==> config.mk <==
export PLATFORM = asap7
export DESIGN_NAME = axi_read_scheduler
export DESIGN_NICKNAME = d
export VERILOG_FILES = /design/src/rtl/axi_read_scheduler.sv
export SDC_FILE = /design/constraint.sdc
export NUM_CORES = 1
export LEC_CHECK = 0
export ABC_AREA = 1
export BUFFER_PORTS_ARGS = -buffer_cell BUFx2_ASAP7_75t_R
export CAP_MARGIN = 20
export CELL_PAD_IN_SITES_DETAIL_PLACEMENT = 0
export CELL_PAD_IN_SITES_GLOBAL_PLACEMENT = 1
export CORE_MARGIN = 1
export CORE_UTILIZATION = 41
export CORNER = TC
export CTS_CLUSTER_SIZE = 10
export DETAILED_ROUTE_END_ITERATION = 7
export PLACE_DENSITY_LB_ADDON = 0.1
export SKIP_LAST_GASP = 1
export SYNTH_ARGS = -nofsm -noshare
export SYNTH_HDL_FRONTEND = slang
export SYNTH_SLANG_ARGS = --single-unit
==> constraint.sdc <==
# times in ps, capacitances in fF
create_clock -name clk -period 610 [get_ports clk]
set_clock_uncertainty 10 [all_clocks]
set_input_delay 183 -clock clk [delete_from_list [all_inputs] [get_ports clk]]
set_output_delay 183 -clock clk [all_outputs]
set_load 5 [all_outputs]
==> src/rtl/axi_read_scheduler.sv <==
// axi_read_scheduler: single-outstanding AXI read arbiter for the core's
// read masters (icache, dcache, stream buffer) with aging-based promotion.
module axi_read_scheduler #(
    parameter int N_MASTERS    = 3,
    parameter int ADDR_WIDTH   = 32,
    parameter int DATA_WIDTH   = 32,
    parameter int STARVE_LIMIT = 8
) (
    input  logic                            clk,
    input  logic                            rst_n,
    input  logic [N_MASTERS-1:0]            m_arvalid,
    input  logic [N_MASTERS*ADDR_WIDTH-1:0] m_araddr,
    input  logic [N_MASTERS*4-1:0]          m_arlen,
    output logic [N_MASTERS-1:0]            m_arready,
    output logic [N_MASTERS-1:0]            m_rvalid,
    output logic                            m_rlast,
    output logic [DATA_WIDTH-1:0]           m_rdata,
    input  logic [N_MASTERS-1:0]            m_rready,
    output logic                            ARVALID,
    input  logic                            ARREADY,
    output logic [3:0]                      ARID,
    output logic [3:0]                      ARLEN,
    output logic [ADDR_WIDTH-1:0]           ARADDR,
    input  logic                            RVALID,
    output logic                            RREADY,
    input  logic                            RLAST,
    input  logic [3:0]                      RID,
    input  logic [DATA_WIDTH-1:0]           RDATA,
    output logic                            busy,
    output logic [1:0]                      owner,
    output logic                            err
);

    typedef enum logic [1:0] {
        S_IDLE,
        S_ADDR,
        S_DATA
    } state_t;

    state_t                  state_q;
    state_t                  state_d;
    logic [ADDR_WIDTH-1:0]   addr_q;
    logic [3:0]              len_q;
    logic [3:0]              owner_q;
    logic [3:0]              beat_q;
    logic                    err_q;
    logic [7:0]              age_q [N_MASTERS];

    logic                    starve_hit;
    logic [3:0]              win;
    logic [N_MASTERS-1:0]    win_oh;
    logic [ADDR_WIDTH-1:0]   sel_addr;
    logic [3:0]              sel_len;
    logic [N_MASTERS-1:0]    own_oh;
    logic                    own_rready;
    logic                    grant;
    logic                    ar_done;
    logic                    beat_acc;
    logic                    err_evt;
    logic [N_MASTERS-1:0]    accept_oh;

    // Winner: lowest-index starved master, else fixed order 1 > 0 > 2 > 3 ...
    always_comb begin
        starve_hit = 1'b0;
        win        = '0;
        for (int i = N_MASTERS - 1; i >= 0; i--) begin
            if (m_arvalid[i] && age_q[i] >= 8'(STARVE_LIMIT)) begin
                starve_hit = 1'b1;
                win        = 4'(i);
            end
        end
        if (!starve_hit) begin
            for (int i = N_MASTERS - 1; i >= 2; i--) begin
                if (m_arvalid[i]) win = 4'(i);
            end
            if (m_arvalid[0]) win = 4'd0;
            if (N_MASTERS > 1 && m_arvalid[1]) win = 4'd1;
        end
    end

    // One-hot decode of winner and owner, plus request-field mux
    always_comb begin
        win_oh     = '0;
        own_oh     = '0;
        sel_addr   = '0;
        sel_len    = '0;
        for (int i = 0; i < N_MASTERS; i++) begin
            if (win == 4'(i)) begin
                win_oh[i] = 1'b1;
                sel_addr  = m_araddr[i*ADDR_WIDTH +: ADDR_WIDTH];
                sel_len   = m_arlen[i*4 +: 4];
            end
            if (owner_q == 4'(i)) own_oh[i] = 1'b1;
        end
        own_rready = |(m_rready & own_oh);
    end

    // Next-state and channel steering
    always_comb begin
        state_d   = state_q;
        m_arready = '0;
        m_rvalid  = '0;
        m_rlast   = 1'b0;
        m_rdata   = '0;
        ARVALID   = 1'b0;
        ARADDR    = '0;
        ARLEN     = '0;
        ARID      = '0;
        RREADY    = 1'b0;
        grant     = 1'b0;
        ar_done   = 1'b0;
        beat_acc  = 1'b0;
        err_evt   = 1'b0;
        unique case (state_q)
            S_IDLE: begin
                if (RVALID) err_evt = 1'b1;
                if (|m_arvalid) begin
                    grant     = 1'b1;
                    m_arready = win_oh;
                    state_d   = S_ADDR;
                end
            end
            S_ADDR: begin
                ARVALID = 1'b1;
                ARADDR  = addr_q;
                ARLEN   = len_q;
                ARID    = owner_q;
                if (RVALID) err_evt = 1'b1;
                if (ARREADY) begin
                    ar_done = 1'b1;
                    state_d = S_DATA;
                end
            end
            S_DATA: begin
                m_rdata = RDATA;
                if (RVALID && RID != owner_q) begin
                    // Stray beat: consume it so the slave is not wedged
                    RREADY  = 1'b1;
                    err_evt = 1'b1;
                end else if (RVALID) begin
                    m_rvalid = own_oh;
                    m_rlast  = RLAST;
                    RREADY   = own_rready;
                    beat_acc = own_rready;
                end
                if (beat_acc) begin
                    if (RLAST) begin
                        state_d = S_IDLE;
                        if (beat_q != len_q) err_evt = 1'b1;
                    end else if (beat_q == len_q) begin
                        err_evt = 1'b1;
                    end
                end
            end
            default: state_d = S_IDLE;
        endcase
    end

    assign accept_oh = grant ? win_oh : '0;
    assign busy      = (state_q != S_IDLE);
    assign owner     = owner_q[1:0];
    assign err       = err_q;

    // State register
    always_ff @(posedge clk or negedge rst_n) begin
        if (!rst_n) state_q <= S_IDLE;
        else        state_q <= state_d;
    end

    // Latched request, beat counter and sticky error
    always_ff @(posedge clk or negedge rst_n) begin
        if (!rst_n) begin
            addr_q  <= '0;
            len_q   <= '0;
            owner_q <= '0;
            beat_q  <= '0;
            err_q   <= 1'b0;
        end else begin
            if (grant) begin
                addr_q  <= sel_addr;
                len_q   <= sel_len;
                owner_q <= win;
            end
            if (ar_done)       beat_q <= '0;
            else if (beat_acc) beat_q <= beat_q + 4'd1;
            if (err_evt) err_q <= 1'b1;
        end
    end

    // Per-master waiting age, saturating, cleared on accept or withdrawal
    always_ff @(posedge clk or negedge rst_n) begin
        if (!rst_n) begin
            for (int i = 0; i < N_MASTERS; i++) age_q[i] <= '0;
        end else begin
            for (int i = 0; i < N_MASTERS; i++) begin
                if (!m_arvalid[i] || accept_oh[i]) age_q[i] <= '0;
                else if (age_q[i] != 8'hff)        age_q[i] <= age_q[i] + 8'd1;
            end
        end
    end

endmodule

==> results_dict.tcl, run 1 <==
set metrics [dict create \
    clk_pin_slew_ps 23 \
    peakVddDrop_uv 2600 \
    slew_viol_final 0 \
    rsz0062_at_grt "false" \
    synth_warnings 1 \
    synth_flop_cell "DFFASRHQNx1" \
    crit_fanout 6 \
    avgRoutedWirePerCell_um 2.10 \
    min_path_type "reg -> reg" \
    core_um2 185 \
    ys_types 26 \
    initial_utilization_pct 42.0 \
    die_width_um 15.8 \
    slowest_delay_ps 42 \
    relSlewSlack_pct 28.3 \
    drv_cap 0 \
    worst_pin_slew_ps 230 \
    gp_congestion 0.582 \
    cts_resized 0 \
    dr.pass1.iters 3 \
    seq_area_frac_synth_pct 33.6 \
    critPathLaunchType "input pin" \
    async_flop_share_pct 100 \
    placed_cells_incl_taps 993 \
    max_freq_mhz 1810 \
    cts_tree "built" \
    hold_ws_ps 51.8 \
    synthCells 617 \
    finalHoldViolations 0 \
    setup_viol 0 \
    cts_setup_buffers 0 \
    grt_overflow 0 \
    nets 1059 \
    grt_pass1_wl_mm 3.28 \
    nFillCells 1079 \
    row_count 50 \
    drt_iter0_markers 110 \
    wl_mm 2.12 \
    setup_tns_ps 0 \
    syn_area_um2 77.8 \
    required_ps 417 \
    drive_gt1_share_pct 37.6 \
    drc 0 \
    clock_latency_ps 64 \
    cts_buffers 9 \
    cp.arrival_ps 361 \
    hold_buffers 0 \
    crit_chain "BUFx2 > INVx1 > AOI21x1 > NOR2x1 > NAND2x1 > INVx2 > NOR2x1 > BUFx2" \
    powerDensity_nw_per_um2 8620 \
    cts_buffer_depth 2 \
    layout_commonest_cell "BUFx2" \
    io_pins 240 \
    fp.dieH_um 15.8 \
    finalCriticalPeriod_ps 554 \
    areaGrowthSynthToFinish_pct 29.4 \
    multi_input_area_um2 44.4 \
    port_buffers 237 \
    crit_path_end_kind "primary output" \
    hpwl_mm 1.62 \
    status "complete, no violations" \
    clkSinkCount 69 \
    route.vias.total 6646 \
    leakagePower_nw 73.5 \
    grt_max_degree 50 \
    fin_total_pwr_mw 0.868 \
    n_antenna_cell 0 \
    cts_root_buf "BUFx4" \
    ctsHtreeMaxLevel 3 \
    fin_cells 1009 \
    via_per_inst 6.59 \
    synth_seq_cells 69 \
    grt_pass1_vias 6459 \
    layout.area.seq_um2 26.2 \
    worstSetupPathType "in -> out" \
    cpMaxStageDelayCell "NAND2x1" \
    ant_nets 0 \
    avgSynthCellArea_um2 0.126 \
    dieArea_um2 249 \
    grt_util_all_layers_pct 10.3 \
    most-common-layout-cells "237 x BUFx2, 98 x AND3x1, 87 x AOI21x1, 81 x INVx1" \
    fin_crit_sh_pct 90.8 \
]
## sequential cells by signal, indices dropped and copies added, names as in the netlist
name	flops
beat_q	4
len_q	4
err	1
addr_q	32
age_q	24
owner_q	2
state_q	2
## stage by stage
stage               area (um^2)  setup WS, ps  utilization, %
floorplan                  80.8          60.0               -
global placement           98.8          57.1            53.4
detailed placement         98.8          53.8            53.4
CTS                         101          53.6            54.4
global route                101          44.7            54.4
finish                      101          56.0            54.4
## critical path: cells and delay by family
kind                   cells  cell delay (ps)
and+or+nand+nor            3               73
AOI/OAI and AO/OA          1               20
buffers and inverters      4               82
## final timing paths
check	startpoint	end	slack (ps)	depth (start not counted)
worst max register to register	age_q[21]	age_q[4]	183	8
max in group asynchronous	rst_n	state_q[1]	305	2
worst min register to register	age_q[7]	age_q[7]	52	1
worst max-delay path	m_arvalid[0]	m_arready[0]	56	8
worst min-delay path	age_q[7]	age_q[7]	52	1
min in group asynchronous	rst_n	beat_q[1]	144	1
## logic make-up after synthesis
logic type	count (synthesis)	share of synthesized area, %
DFF	69	33.6
xor gates and xnor gates	26	5.36
AOI/OAI and AO/OA	146	22.3
other	2	0.112
buffers and inverters	128	9.15
and+or+nand+nor	246	29.5
## routing by layer
| layer | vias to the layer above | wire, um | track usage [%] |
|---|---|---|---|
| M7 | - | 0 | 0 |
| M6 | 0 | 0 | 0 |
| M5 | 0 | 140 | 3.72 |
| M4 | 160 | 205 | 3.47 |
| M3 | 456 | 1030 | 21.2 |
| M2 | 3507 | 734 | 21.9 |
| M1 | 2523 | - | - |
## cell type report
type	instances	area share, %
Clock buffer	12	1.46
Tie cell	71	3.09
Timing Repair Buffer	252	18.5
Inverter	83	3.64
Clock inverter	4	0.348
Tap cell	100	2.90
Sequential cell	69	26.0
Multi-Input combinational cell	418	44.1
## where the power goes
group          internal (mW)  total [mW]  switching [mW]  leakage (nW)
registers              0.181       0.206          0.0253          11.7
clock network         0.0474      0.0982          0.0508          2.27
logic                  0.214       0.563           0.350          59.6
total                  0.442       0.868           0.426          73.5
## cell usage after synthesis (2+ instances only)
master | n | area share [%]
OR3x1 | 3 | 0.34
AND2x2 | 23 | 2.6
OR2x2 | 21 | 2.4
INVx1 | 81 | 4.6
BUFx3 | 4 | 0.45
INVx2 | 2 | 0.15
OAI22x1 | 21 | 3.9
AO21x1 | 10 | 1.1
AOI21x1 | 87 | 13
XOR2x2 | 17 | 3.5
NOR2x1 | 38 | 4.3
XNOR2x2 | 9 | 1.9
NAND2x1 | 40 | 4.5
BUFx4f | 2 | 0.30
OAI21x1 | 27 | 4.0
BUFx2 | 38 | 3.6
OR4x1 | 4 | 0.52
NAND3x1 | 17 | 3.5
AND3x1 | 98 | 11
DFFASRHQNx1 | 69 | 34
Power figures use the tool's default switching activity.
==> run 2, diff against run 1 <==
BUFFER_PORTS_ARGS = default   (was -buffer_cell BUFx2_ASAP7_75t_R)
CORE_UTILIZATION = 52   (was 41)
DONT_BUFFER_PORTS = 1   (was default)
==> results_dict.tcl, run 2 (synthesized netlist as in run 1, its figures left out) <==
set metrics [dict create \
    n_antenna_cell 0 \
    most-common-layout-cells "98 x AND3x1, 87 x AOI21x1, 81 x INVx1, 69 x DFFASRHQNx1, 69 x TIEHIx1" \
    hold_buffers 0 \
    power_frac_seq_pct 26.3 \
    clk_pin_slew_ps 23 \
    wl_mm 1.86 \
    grt_overflow 0 \
    route.vias.total 5722 \
    grt_pass1_wl_mm 2.77 \
    drc 0 \
    p_clk_share_pct 13.3 \
    power_switching_mw 0.404 \
    peakVddDrop_uv 2570 \
    leakagePower_nw 55.0 \
    placed_area_um2 81.3 \
    ant_nets 0 \
    crit_fanout 16 \
    clock_latency_ps 64 \
    switching_share_pct 50.6 \
    wl_m3_um 847 \
    hold_ws_ps 51.1 \
    grt_max_degree 70 \
    cts_tree "built" \
    regMostFlops "addr_q" \
    placed_cells_incl_taps 744 \
    dr.max_layer_used "M5" \
    hold_start "age_q[15]" \
    setup_tns_ps 0 \
    fin_crit_sh_pct 86.7 \
    powerDensity_nw_per_um2 9580 \
    cts_setup_buffers 0 \
    slew_viol_final 0 \
    utilization_pct 57.7 \
    fin_cells 760 \
    setup_viol 0 \
    drive_gt1_share_pct 15.6 \
    min_path_type "reg -> reg" \
    die_width_um 14.2 \
    ctsHtreeMaxLevel 3 \
    largest_reg_flops 32 \
    drt-m2-wl_um 582 \
    worstSetupPathType "reg -> out" \
    critPathLaunchType "register" \
    dieArea_um2 202 \
    required_ps 417 \
    layout_commonest_cell "AND3x1" \
    r2r-start "state_q[1]" \
    cts_resized 0 \
    cts_buffers 9 \
    core_um2 144 \
    grt_pass1_vias 5430 \
    port_buffers 0 \
    cp-startpoint "state_q[1]" \
    hpwl_mm 1.41 \
    gp_congestion 0.576 \
    relSlewSlack_pct 44.3 \
    via_per_inst 7.53 \
    finalCriticalPeriod_ps 529 \
    nets 822 \
    drv_cap 0 \
    avgRoutedWirePerCell_um 2.45 \
    crit_path_end_kind "primary output" \
    cts_buffer_depth 2 \
    final_cell_area_um2 83.3 \
    row_count 44 \
    worst_pin_slew_ps 178 \
    m4_length_um 246 \
    p_int_mw 0.394 \
    dr.pass1.iters 4 \
    areaGrowthSynthToFinish_pct 7.12 \
    worst_slack_ps 81.2 \
    finalHoldViolations 0 \
    cp.arrival_ps 336 \
    status "complete, no violations" \
    grt_util_all_layers_pct 11.1 \
    largestRegisters "addr_q (32), age_q (24)" \
    clkSinkCount 69 \
    initial_utilization_pct 53.9 \
    max_freq_mhz 1890 \
    drt_iter0_markers 145 \
    rsz0062_at_grt "false" \
    cts_root_buf "BUFx4" \
    place_ws_ps 88.0 \
    fp.dieH_um 14.2 \
    io_pins 240 \
    fin_total_pwr_mw 0.798 \
    comb_power_share_pct 60.3 \
]
==> run 2: changes by cell type in the layout (fill, tap and decap cells not counted) <==
cell    delta
BUFx2    -237
BUFx10     +2
BUFx3      -2
BUFx6f     +2
BUFx8      -1
INVx3      -1
==> run 2: worst max-delay path, cell delays in order (launching register included) <==
cell         delay [ps]
DFFASRHQNx1         112
NAND2x2              60
AO21x2               33
INVx2                10
OAI21x1              10
NOR2x1               14
BUFx3                25
==> run 2: final timing paths <==
kind | depth (start not counted) | end | slack [ps]
min in group asynchronous | 0 | addr_q[7] | 83
setup / recovery | 6 | m_arready[0] | 81
max in group asynchronous | 0 | addr_q[31] | 470
hold reg to reg | 1 | age_q[15] | 51
hold / removal | 1 | age_q[15] | 51
setup reg to reg | 6 | age_q[10] | 187
==> run 2: power by group through the flow <==
stage / Clock [mW] / Combinational [mW] / Sequential [mW]
floorplan: 0 / 0.452 / 0.206
global route: 0.113 / 0.502 / 0.213
detailed placement: 0 / 0.482 / 0.214
global placement: 0 / 0.479 / 0.213
finish: 0.106 / 0.481 / 0.210
CTS: 0.108 / 0.483 / 0.210
==> run 2: layout make-up <==
class	count	area, um^2
Fill cell	791	61.0
Multi-Input combinational cell	418	44.4
Sequential cell	69	26.2
Inverter	83	3.66
Tie cell	71	3.11
Tap cell	88	2.57
Clock buffer	13	1.71
Timing Repair Buffer	15	1.43
Clock inverter	3	0.277
==> run 2: metal layers <==
| layer | vias up | track usage [%] |
|---|---|---|
| M2 | 3017 | 22.7 |
| M1 | 2049 | - |
| M6 | 0 | 0 |
| M7 | - | 0 |
| M4 | 173 | 4.43 |
| M5 | 0 | 6.21 |
| M3 | 483 | 21.4 |
